File: config.mk
export PLATFORM = asap7
export DESIGN_NAME = input_conditioner
export DESIGN_NICKNAME = d
export VERILOG_FILES = /design/src/rtl/input_conditioner.sv
export SDC_FILE = /design/constraint.sdc
export NUM_CORES = 1
export LEC_CHECK = 0
export ABC_CLOCK_PERIOD_IN_PS = 220
export BUFFER_PORTS_ARGS = -buffer_cell BUFx2_ASAP7_75t_R
export CAP_MARGIN = 20
export CORE_AREA = 2.5 2.5 6.6 6.8
export CORNER = TC
export DETAILED_ROUTE_END_ITERATION = 8
export DIE_AREA = 0 0 9.1 9.3
export PLACE_DENSITY = 0.55
export RECOVER_POWER = 25
export SLEW_MARGIN = 40
export SYNTH_ARGS = -nofsm -noshare
export SYNTH_HDL_FRONTEND = slang
export SYNTH_SLANG_ARGS = --single-unit
File: constraint.sdc
# times in ps, capacitances in fF
create_clock -name clk -period 220 [get_ports clk]
set_input_delay 44 -clock clk [delete_from_list [all_inputs] [get_ports clk]]
set_output_delay 44 -clock clk [all_outputs]
set_load 1 [all_outputs]
File: src/rtl/input_conditioner.sv
// rtl/input_conditioner.sv - synchroniser, debouncer and edge/toggle detector for one raw input
// Every output is a flop; din only ever reaches the first synchroniser stage.

module input_conditioner #(
   parameter int unsigned SYNC_STAGES     = 2,
   parameter int unsigned DEBOUNCE_CYCLES = 16
) (
   input  logic clk,
   input  logic reset,
   input  logic din,
   output logic dout,
   output logic rise,
   output logic fall,
   output logic toggle
);

   localparam int unsigned CW = (DEBOUNCE_CYCLES <= 2) ? 1 : $clog2(DEBOUNCE_CYCLES);
   localparam logic [CW-1:0] CNT_LAST = CW'(DEBOUNCE_CYCLES - 1);

   logic [SYNC_STAGES-1:0] sync_q, sync_d;
   logic [CW-1:0]          cnt_q, cnt_d;
   logic                   dout_q, dout_d;
   logic                   rise_q, rise_d;
   logic                   fall_q, fall_d;
   logic                   toggle_q, toggle_d;
   logic                   s;

   assign s = sync_q[SYNC_STAGES-1];

   always_comb begin
      sync_d   = {sync_q[SYNC_STAGES-2:0], din};
      cnt_d    = '0;
      dout_d   = dout_q;
      rise_d   = 1'b0;
      fall_d   = 1'b0;
      toggle_d = toggle_q;
      // Any matching sample clears the count, so only an unbroken run is accepted.
      if (s != dout_q) begin
         if (cnt_q == CNT_LAST) begin
            dout_d   = s;
            rise_d   = s;
            fall_d   = ~s;
            toggle_d = toggle_q ^ s;
         end else begin
            cnt_d = cnt_q + 1'b1;
         end
      end
   end

   always_ff @(posedge clk) begin
      if (reset) begin
         sync_q   <= '0;
         cnt_q    <= '0;
         dout_q   <= 1'b0;
         rise_q   <= 1'b0;
         fall_q   <= 1'b0;
         toggle_q <= 1'b0;
      end else begin
         sync_q   <= sync_d;
         cnt_q    <= cnt_d;
         dout_q   <= dout_d;
         rise_q   <= rise_d;
         fall_q   <= fall_d;
         toggle_q <= toggle_d;
      end
   end

   assign dout   = dout_q;
   assign rise   = rise_q;
   assign fall   = fall_q;
   assign toggle = toggle_q;

endmodule

== Word-level counts from Yosys, hierarchy flattened ==
Index checks and enable logic that the tools add are counted.

* Register bits after elaboration: 10
* Bits in latches: 0
* Bits in writable memories: 0
* ROM bits: 0
* Output and inout port bits: 4
* Word-level logic and storage cells: 16
* Memories kept: 0

* Add/subtract/negate cells: 1
* $mul: 0
* Divide/modulo/power cells: 0
* $lt $le $gt $ge: 0
* Equality and inequality tests: 2
* Shift-type cells: 0
* Muxes and demuxes: 0
* Bitwise operators: 4
* Reductions and logical operators: 3

{| class="wikitable"
|+ Operators by type and width
! kind !! count
|-
| OR reduction 3 bit || 2
|-
| adder 4 x 1 -> 4 bit, second input constant || 1
|-
| equality test 4 bit, second input constant || 1
|-
| NOT 1 bit || 3
|-
| AND reduction 2 bit || 1
|-
| != test 1 bit || 1
|-
| XOR 1 bit || 1
|}

== Longest topological paths before layout ==
Gate-level depths: netlist of the first run.

* Depth in word-level cells: 3
* Mapped depth: 3

== Worst setup path before layout of the first run ==
OpenSTA, ideal clock, no wires.

* Kind: register -> register
* Start: register cnt_q[0]
* End: register toggle_q, in the netlist toggle
* Library setup time: 21.0 ps
* Arrival: 183.4 ps
* Required time: 199.0 ps
* Setup slack: 15.6 ps
* Stages on the path, launching flop included: 4
* Path buffers: 0
* Period minus slack after synthesis: 204.4 ps
* Cells stage by stage: DFFHQNx1 > OR4x2 > OR5x1 > OAI21x1

* Word-level cells in the longest chain between the ends: 2

{| class="wikitable"
|+ Ends and longest elaborated chain
! element !! line !! source
|-
| from (decl) || 21 || <nowiki>logic [CW-1:0] cnt_q, cnt_d;</nowiki>
|-
| from (signal assigned) || 60 || <nowiki>cnt_q <= cnt_d;</nowiki>
|-
| equality test 4 bit || 39 || <nowiki>if (cnt_q == CNT_LAST) begin</nowiki>
|-
| AND reduction 2 bit (no source line) || -- ||
|-
| to (signal assigned) || 64 || <nowiki>toggle_q <= toggle_d;</nowiki>
|-
| to (decl) || 25 || <nowiki>logic toggle_q, toggle_d;</nowiki>
|}

No other way between the ends.
A chain may end at the register's enable or synchronous reset.

== Worst setup path after layout of the first run ==
* Start: register cnt_q[2]
* End: register toggle_q, in the netlist toggle

The elaborated chain is that of the path after synthesis.

==> impl_metrics.tcl, run 1 <==
set metrics [dict create \
    clock_latency_ps 38 \
    hold_ws_ps 22.5 \
    effective_utilization_at_floorplan_pct 33.8 \
    post_cts_clock_slew_at_the_launch_and_capture_registers_of_the_worst_setup_and_hold_paths_ps 17 \
    insertedDiodeCount 0 \
    cap_violations 0 \
    number_of_buffers_between_clock_root_and_the_deepest_sink 2 \
    post_drt_wl_per_cell_um 1.10 \
    die_width_um 9.10 \
    post_drt_via_cell_ratio 4.23 \
    final_hold_viol_count 0 \
    post_cts_resized 0 \
    detail_route.iter0.violations 20 \
    dp_hpwl_um 75.2 \
    synthesized_nets 42 \
    routed-via-count 338 \
    area_of_combinational_cells_with_multiple_inputs_sq_um 2.26 \
    slowest_stage_delay_on_critical_path_ps 62 \
    number_of_placed_i_o_pins 7 \
    clock.fmax_mhz 4970 \
    path_delay_family "simple AND/OR/NAND/NOR gates" \
    fin_cells 80 \
    clockRootBuffer "BUFx2_ASAP7_75t_R" \
    finish.instance_area_sq_um 7.25 \
    worst-endpoint-arrival_ps 227 \
    remaining_drc_errors 0 \
    reg_area_sq_um 2.92 \
    period_needed_ps 201 \
    final-max-slew-violation-count 0 \
    fin_tns_setup_ps 0 \
    layout_commonest_cell "DFFHQNx1_ASAP7_75t_R" \
    first_global_vias 381 \
    postCtsSetupBuffers 0 \
    post_synth_instance_area_sq_um 5.54 \
    critPathKind "reg2reg" \
    status "finished, final reports clean" \
    setup.worst_path.end_class "register" \
    wl_um 88 \
    die_area_sq_um 84.6 \
    worst_slew_pin_slew_ps 53.4 \
    m3WireLength_um 40 \
    synth_seq_area_share_pct 52.6 \
    crit_path_cell_trace "OR4x2 -> OR5x1 -> OAI21x1" \
    final_antenna_net_count 0 \
    setup_repair_after_global_routing_missed_its_margin "no" \
    cts_tree "built" \
    dpl_cell_area_sq_um 7.03 \
    clock-sinks 10 \
    m2_length_um 31 \
    layout-drive-gt1-share_pct 42.0 \
    synth.avg_cell_area_sq_um 0.142 \
    overflow 0 \
    synthToLayoutAreaGrowth_pct 30.8 \
    critical_path_required_ps 246 \
    power.static_leakage_nw 6.20 \
    class_of_the_most_critical_hold_timing_path "in2reg" \
    routabilityCongestion 0.483 \
    grt_start_max_net_pins 8 \
    number_of_core_rows 15 \
    yosys_warnings 1 \
    setup-violations-final 0 \
    worst-path-buf-inv 0 \
    fillers 88 \
    die-height_um 9.30 \
    critPathSlowestCell "OR4x2_ASAP7_75t_R" \
    ir_drop_v 0.00234 \
    final_ws_setup_ps 18.8 \
    m4_length_um 15 \
    nNetsFinal 55 \
    h_tree_depth_reported_by_cts 1 \
    critical_path.max_fanout 7 \
    fin_skew_ps 2.15 \
    post-place-ws_ps 15.8 \
    placed_cells_incl_taps 77 \
    port_buffers 6 \
    groute.usage.overall_pct 1.44 \
    cts-buffers-inserted 3 \
    finalCritPeriodShare_pct 91.4 \
    p_per_area_nw_per_um2 12200 \
    setup_crit_start_kind "register" \
    relSlewSlack_pct 83.3 \
    number_of_distinct_library_cell_variants_in_the_gate_level_netlist_after_synthesis 15 \
    final_cell_mix "10 x DFFHQNx1_ASAP7_75t_R, 9 x BUFx2_ASAP7_75t_R, 7 x INVx1_ASAP7_75t_R" \
    syn-instance-count 39 \
    post_cts_hold_buffer_count 0 \
    synth.ff_latch_count 10 \
    floorplan.core_area_sq_um 16.4 \
    drt_pass1_iterations 2 \
    grt_first_pass_wirelength_um 151 \
]
## path summary, 6_finish.rpt
check	start	to	slack [ps]	cells after the start
worst max-delay path	cnt_q[2]	toggle	19	3
worst min-delay path	reset	sync_q[1]	23	2
worst max register to register	cnt_q[2]	toggle	19	3
worst min register to register	sync_q[0]	sync_q[1]	50	1
## Yosys cell counts
master / count / area (sq um)
OR3x1_ASAP7_75t_R: 1 / 0.0875
OR4x2_ASAP7_75t_R: 3 / 0.350
XOR2x2_ASAP7_75t_R: 2 / 0.321
NAND2x1_ASAP7_75t_R: 2 / 0.175
NOR2x1_ASAP7_75t_R: 1 / 0.0875
AND2x2_ASAP7_75t_R: 2 / 0.175
OR5x1_ASAP7_75t_R: 1 / 0.117
DFFHQNx1_ASAP7_75t_R: 10 / 2.92
NOR3x1_ASAP7_75t_R: 1 / 0.160
OA211x2_ASAP7_75t_R: 1 / 0.117
AND3x1_ASAP7_75t_R: 4 / 0.350
OR2x2_ASAP7_75t_R: 1 / 0.0875
INVx2_ASAP7_75t_R: 1 / 0.0583
INVx1_ASAP7_75t_R: 7 / 0.306
OAI21x1_ASAP7_75t_R: 2 / 0.233
## kinds of logic (layout without fill, tap and decap cells)
logic type	Yosys count	after routing	share of synthesized area [%]
compound gates	3	3	6.32
xor+xnor	2	2	5.79
flops	10	10	52.6
buf+inv	8	19	6.58
simple gates	16	16	28.7
## through the flow
stage | total power, mW | utilization, %
6_report | 0.0888 | 44.2
5_1_grt | 0.0914 | 44.2
4_1_cts | 0.0891 | 44.2
3_5_place_dp | 0.0603 | 42.8
3_3_place_gp | 0.0602 | 42.8
2_1_floorplan | 0.0588 | -
## registers in the layout, summed over array words and instances (netlist names)
name,flops
dout,1
rise,1
fall,1
toggle,1
sync_q,2
cnt_q,4
## report_power, final
part / internal [mW] / switching [mW]
sequential: 0.0544 / 0.000609
clock: 0.0140 / 0.0163
combinational: 0.00171 / 0.00167
## metal layers
layer	GRT usage [%]	part of all wire [%]
M2	2.52	35
M5	0.430	0
M3	2.43	45
M7	0	0
M4	1.84	17
M6	0	0
## area by class of cell
cell class,count,area share (%)
flip-flops and latches,10,40.2
multi-input cells,21,31.2
well taps,30,12.1
repair buffers,8,8.45
inverters,8,5.03
clock buffers,3,3.02
(Power assumes the default switching activity.)
==> run 2: changes to the inputs <==
--- a/config.mk
+++ b/config.mk
@@ -5,7 +5,7 @@
 export SDC_FILE = /design/constraint.sdc
 export NUM_CORES = 1
 export LEC_CHECK = 0
-export ABC_CLOCK_PERIOD_IN_PS = 220
+export ABC_CLOCK_PERIOD_IN_PS = 205
 export BUFFER_PORTS_ARGS = -buffer_cell BUFx2_ASAP7_75t_R
 export CAP_MARGIN = 20
 export CORE_AREA = 2.5 2.5 6.6 6.8
==> constraint.sdc (replaced) <==
# times in ps, capacitances in fF
create_clock -name clk -period 205 [get_ports clk]
set_input_delay 41 -clock clk [delete_from_list [all_inputs] [get_ports clk]]
set_output_delay 41 -clock clk [all_outputs]
set_load 1 [all_outputs]
==> run 2 against run 1 <==
Cell count is 2.5% higher. Largest cell class unchanged. Critical endpoint is now dout. First-iteration DRC count is 95% lower. Design area is 2.4% higher.
==> impl_metrics.tcl, run 2 (same netlist as run 1, synthesis figures left out) <==
set metrics [dict create \
    insertedDiodeCount 0 \
    dpl_cell_area_sq_um 7.20 \
    remaining_drc_errors 0 \
    first_global_vias 380 \
    layout_top_registers "cnt_q: 4 flops, sync_q: 2 flops" \
    critPathKind "reg2out" \
    die-height_um 9.30 \
    final_cell_mix "10 x DFFHQNx1_ASAP7_75t_R, 9 x BUFx2_ASAP7_75t_R, 7 x INVx1_ASAP7_75t_R" \
    number_of_core_rows 15 \
    final_antenna_net_count 0 \
    overflow 0 \
    m4_length_um 14 \
    critPathSlowestCell "DFFHQNx1_ASAP7_75t_R" \
    critical_path_required_ps 164 \
    slowest_stage_delay_on_critical_path_ps 69 \
    post_cts_hold_buffer_count 0 \
    status "finished, final reports clean" \
    largest_register_ff_count 4 \
    m3WireLength_um 44 \
    port_buffers 6 \
    finish.instance_area_sq_um 7.42 \
    class_of_the_most_critical_hold_timing_path "in2reg" \
    post_drt_via_cell_ratio 4.20 \
    setup_crit_start_kind "register" \
    layout_commonest_cell "DFFHQNx1_ASAP7_75t_R" \
    fillers 90 \
    worst_slew_pin_slew_ps 55.0 \
    number_of_buffers_between_clock_root_and_the_deepest_sink 2 \
    detail_route.iter0.violations 1 \
    placed_cells_incl_taps 79 \
    wl_um 96 \
    h_tree_depth_reported_by_cts 1 \
    post-place-ws_ps 12.2 \
    critical_path.max_fanout 4 \
    die_area_sq_um 84.6 \
    worst-path-buf-inv 2 \
    post-layout-total-power_mw 0.0956 \
    relSlewSlack_pct 82.8 \
    drt_pass1_iterations 2 \
    final_hold_viol_count 0 \
    clock_latency_ps 39 \
    effective_utilization_at_floorplan_pct 33.8 \
    setup_repair_after_global_routing_missed_its_margin "no" \
    postCtsSetupBuffers 0 \
    nNetsFinal 57 \
    fin_skew_ps 2.24 \
    period_needed_ps 193 \
    grt_first_pass_wirelength_um 159 \
    post_cts_clock_slew_at_the_launch_and_capture_registers_of_the_worst_setup_and_hold_paths_ps 18 \
    cts_tree "built" \
    ir_drop_v 0.00249 \
    floorplan.core_area_sq_um 16.4 \
    cts-buffers-inserted 3 \
    final-max-slew-violation-count 0 \
    clockRootBuffer "BUFx2_ASAP7_75t_R" \
    post_cts_resized 0 \
    area_of_combinational_cells_with_multiple_inputs_sq_um 2.26 \
    clock-sinks 10 \
    most_flop_heavy_register "cnt_q" \
    reg_area_sq_um 2.92 \
    post_drt_wl_per_cell_um 1.17 \
    final_ws_setup_ps 11.9 \
    dp_hpwl_um 80.1 \
    path_delay_family "flip-flops" \
    grt_start_max_net_pins 7 \
    clock.fmax_mhz 5180 \
    number_of_placed_i_o_pins 7 \
    fin_cells 82 \
    cap_violations 0 \
    fin_tns_setup_ps 0 \
    layout-drive-gt1-share_pct 44.2 \
    crit_path_cell_trace "INVx2 -> BUFx2" \
    routabilityCongestion 0.487 \
    setup.worst_path.end_class "primary output" \
    m2_length_um 35 \
    setup-violations-final 0 \
    synthToLayoutAreaGrowth_pct 34.0 \
    groute.usage.overall_pct 1.61 \
    p_per_area_nw_per_um2 12900 \
    finalCritPeriodShare_pct 94.2 \
    power.static_leakage_nw 6.62 \
    worst-endpoint-arrival_ps 152 \
    routed-via-count 344 \
    die_width_um 9.10 \
]
[run 2: changes by cell type in the layout (fill, tap and decap cells not counted), sizes merged]
cell  change
BUF       +2
[run 2: cell type report]
class	count	area share [%]
clock buffer	3	2.95
inverter	8	4.91
multi-input combinational	21	30.5
sequential	10	39.3
tap	30	11.8
timing repair buffer	10	10.6
[run 2: final timing paths]
path              startpoint   endpoint  slack (ps)  depth (start not counted)
setup / recovery        dout       dout          12                          2
hold / removal         reset  sync_q[1]          20                          2
setup reg to reg    cnt_q[3]     toggle          15                          3
hold reg to reg    sync_q[0]  sync_q[1]          51                          1
[run 2: per-stage QoR]
| step | util (%) | hold WS (ps) |
|---|---|---|
| 3_3_place_gp | 43.9 | 50.1 |
| 5_1_grt | 45.2 | 17.2 |
| 4_1_cts | 45.2 | 20.2 |
| 2_1_floorplan | - | 36.5 |
| 6_report | 45.2 | 20.0 |
| 3_5_place_dp | 43.9 | 51.0 |
[run 2: metal layers]
| layer | track usage, % | up-vias | share of wire [%] |
|---|---|---|---|
| M1 | - | 154 | - |
| M2 | 2.65 | 166 | 36 |
| M3 | 2.86 | 18 | 46 |
| M4 | 1.79 | 6 | 15 |
| M5 | 0.717 | 0 | 2.1 |
| M6 | 0 | 0 | 0 |
| M7 | 0 | - | 0 |
[run 2: where the power goes]
group / leakage [nW] / internal, mW / total [mW] / switching [mW]
Clock: 0.205 / 0.0150 / 0.0328 / 0.0178
Sequential: 2.20 / 0.0584 / 0.0591 / 0.000678
Combinational: 4.22 / 0.00184 / 0.00366 / 0.00182
Total: 6.62 / 0.0753 / 0.0956 / 0.0203
==> run 3: changes to the inputs <==
--- a/config.mk
+++ b/config.mk
@@ -10,10 +10,12 @@
 export CAP_MARGIN = 20
 export CORE_AREA = 2.5 2.5 6.6 6.8
 export CORNER = TC
+export CTS_BUF_LIST = BUFx4_ASAP7_75t_R
 export DETAILED_ROUTE_END_ITERATION = 8
 export DIE_AREA = 0 0 9.1 9.3
 export PLACE_DENSITY = 0.55
 export RECOVER_POWER = 25
+export REMOVE_ABC_BUFFERS = 1
 export SLEW_MARGIN = 40
 export SYNTH_ARGS = -nofsm -noshare
 export SYNTH_HDL_FRONTEND = slang
==> run 3 against run 2 <==
Total power grew 12%. Combinational power is essentially flat. Routed wire length grew 2.1%. Critical path type unchanged.
==> impl_metrics.tcl, run 3 (same netlist as run 1, synthesis figures left out) <==
set metrics [dict create \
    port_buffers 6 \
    setup-violations-final 0 \
    h_tree_depth_reported_by_cts 1 \
    post_cts_hold_buffer_count 0 \
    layout.core_utilization_pct 46.8 \
    clock.fmax_mhz 5140 \
    fin_tns_setup_ps 0 \
    critical_path.max_fanout 4 \
    fin_cells 84 \
    finalCritPeriodShare_pct 95.0 \
    cts-buffers-inserted 3 \
    die_width_um 9.10 \
    largest_register_ff_count 4 \
    placed_cells_incl_taps 79 \
    dpl_cell_area_sq_um 7.20 \
    clock-sinks 10 \
    remaining_drc_errors 0 \
    layout_top_registers "cnt_q: 4 flops, sync_q: 2 flops" \
    power.static_leakage_nw 7.12 \
    finish.instance_area_sq_um 7.67 \
    groute.usage.overall_pct 1.55 \
    final_antenna_net_count 0 \
    m4_length_um 15 \
    nNetsFinal 59 \
    final-max-slew-violation-count 0 \
    worst-path-buf-inv 2 \
    die-height_um 9.30 \
    synthToLayoutAreaGrowth_pct 38.4 \
    wl_um 98 \
    crit_path_cell_trace "INVx2 -> BUFx2" \
    slowest_stage_delay_on_critical_path_ps 63 \
    hold_ws_ps 12.8 \
    dp_hpwl_um 80.1 \
    ir_drop_v 0.00217 \
    post_cts_clock_slew_at_the_launch_and_capture_registers_of_the_worst_setup_and_hold_paths_ps 14 \
    detail_route.iter0.violations 1 \
    worst-endpoint-arrival_ps 154 \
    layout_commonest_cell "DFFHQNx1_ASAP7_75t_R" \
    reg_area_sq_um 2.92 \
    critical_path_required_ps 164 \
    setup_repair_after_global_routing_missed_its_margin "no" \
    effective_utilization_at_floorplan_pct 33.8 \
    layout-drive-gt1-share_pct 46.3 \
    number_of_buffers_between_clock_root_and_the_deepest_sink 2 \
    m3WireLength_um 45 \
    m2_length_um 35 \
    final_cell_mix "10 x DFFHQNx1_ASAP7_75t_R, 7 x INVx1_ASAP7_75t_R, 7 x BUFx2_ASAP7_75t_R" \
    clock_latency_ps 47 \
    class_of_the_most_critical_hold_timing_path "in2reg" \
    post_drt_via_cell_ratio 4.29 \
    clockRootBuffer "BUFx4_ASAP7_75t_R" \
    fillers 91 \
    path_delay_family "flip-flops" \
    setup.worst_path.end_class "primary output" \
    critPathSlowestCell "DFFHQNx1_ASAP7_75t_R" \
    floorplan.core_area_sq_um 16.4 \
    number_of_placed_i_o_pins 7 \
    highest_layer "M5" \
    routed-via-count 360 \
    overflow 0 \
    cap_violations 0 \
    period_needed_ps 195 \
    grt_start_max_net_pins 7 \
    status "finished, final reports clean" \
    routabilityCongestion 0.487 \
    most_flop_heavy_register "cnt_q" \
    die_area_sq_um 84.6 \
    fin_skew_ps 1.47 \
    number_of_core_rows 15 \
    p_per_area_nw_per_um2 13900 \
    area_of_combinational_cells_with_multiple_inputs_sq_um 2.26 \
    first_global_vias 381 \
    final_hold_viol_count 0 \
    worst_slew_pin_slew_ps 55.0 \
    drt_pass1_iterations 2 \
    relSlewSlack_pct 82.8 \
    post_drt_wl_per_cell_um 1.17 \
    grt_first_pass_wirelength_um 157 \
    setup_crit_start_kind "register" \
    insertedDiodeCount 0 \
    critPathKind "reg2out" \
    cts_tree "built" \
]
## run 3: report_power, final
group | switching [mW] | internal (mW)
logic | 0.00181 | 0.00184
clock network | 0.0176 | 0.0262
registers | 0.000678 | 0.0587
total | 0.0201 | 0.0868
## run 3: worst paths after layout
| path | start | endpoint | slack [ps] | depth (start not counted) |
|---|---|---|---|---|
| setup reg to reg | cnt_q[3] | toggle | 18 | 3 |
| hold reg to reg | sync_q[0] | sync_q[1] | 51 | 1 |
| setup / recovery | dout | dout | 10 | 2 |
| hold / removal | reset | sync_q[1] | 13 | 2 |
## run 3: timing repair
item	CTS	global route
setup buffers	0	2
gates resized for setup	0	0
hold endpoints to repair	0	0
endpoints found under the setup margin	0	1
## run 3: per-layer routing
metal	up-vias	track usage, %
M6	0	0
M5	0	0.574
M2	176	2.56
M4	6	1.64
M1	158	-
M7	-	0
M3	20	2.90
## run 3: worst reg2reg max path: stages (launching register included)
cell and delay, ps:
DFFHQNx1_ASAP7_75t_R 55, OR4x2_ASAP7_75t_R 56, OR5x1_ASAP7_75t_R 54, OAI21x1_ASAP7_75t_R 10
## run 3: through the flow
step / power [mW] / setup slack [ps]
global route: 0.109 / 5.55
finish: 0.107 / 10.3
detailed placement: 0.0648 / 12.2
CTS: 0.107 / 3.79
global placement: 0.0646 / 16.7
floorplan: 0.0631 / 0.589
## run 3: layout make-up
| cell class | count | area share (%) |
|---|---|---|
| repair buffers | 12 | 12.4 |
| flip-flops and latches | 10 | 38.0 |
| well taps | 30 | 11.4 |
| clock buffers | 3 | 3.99 |
| inverters | 8 | 4.75 |
| multi-input cells | 21 | 29.5 |
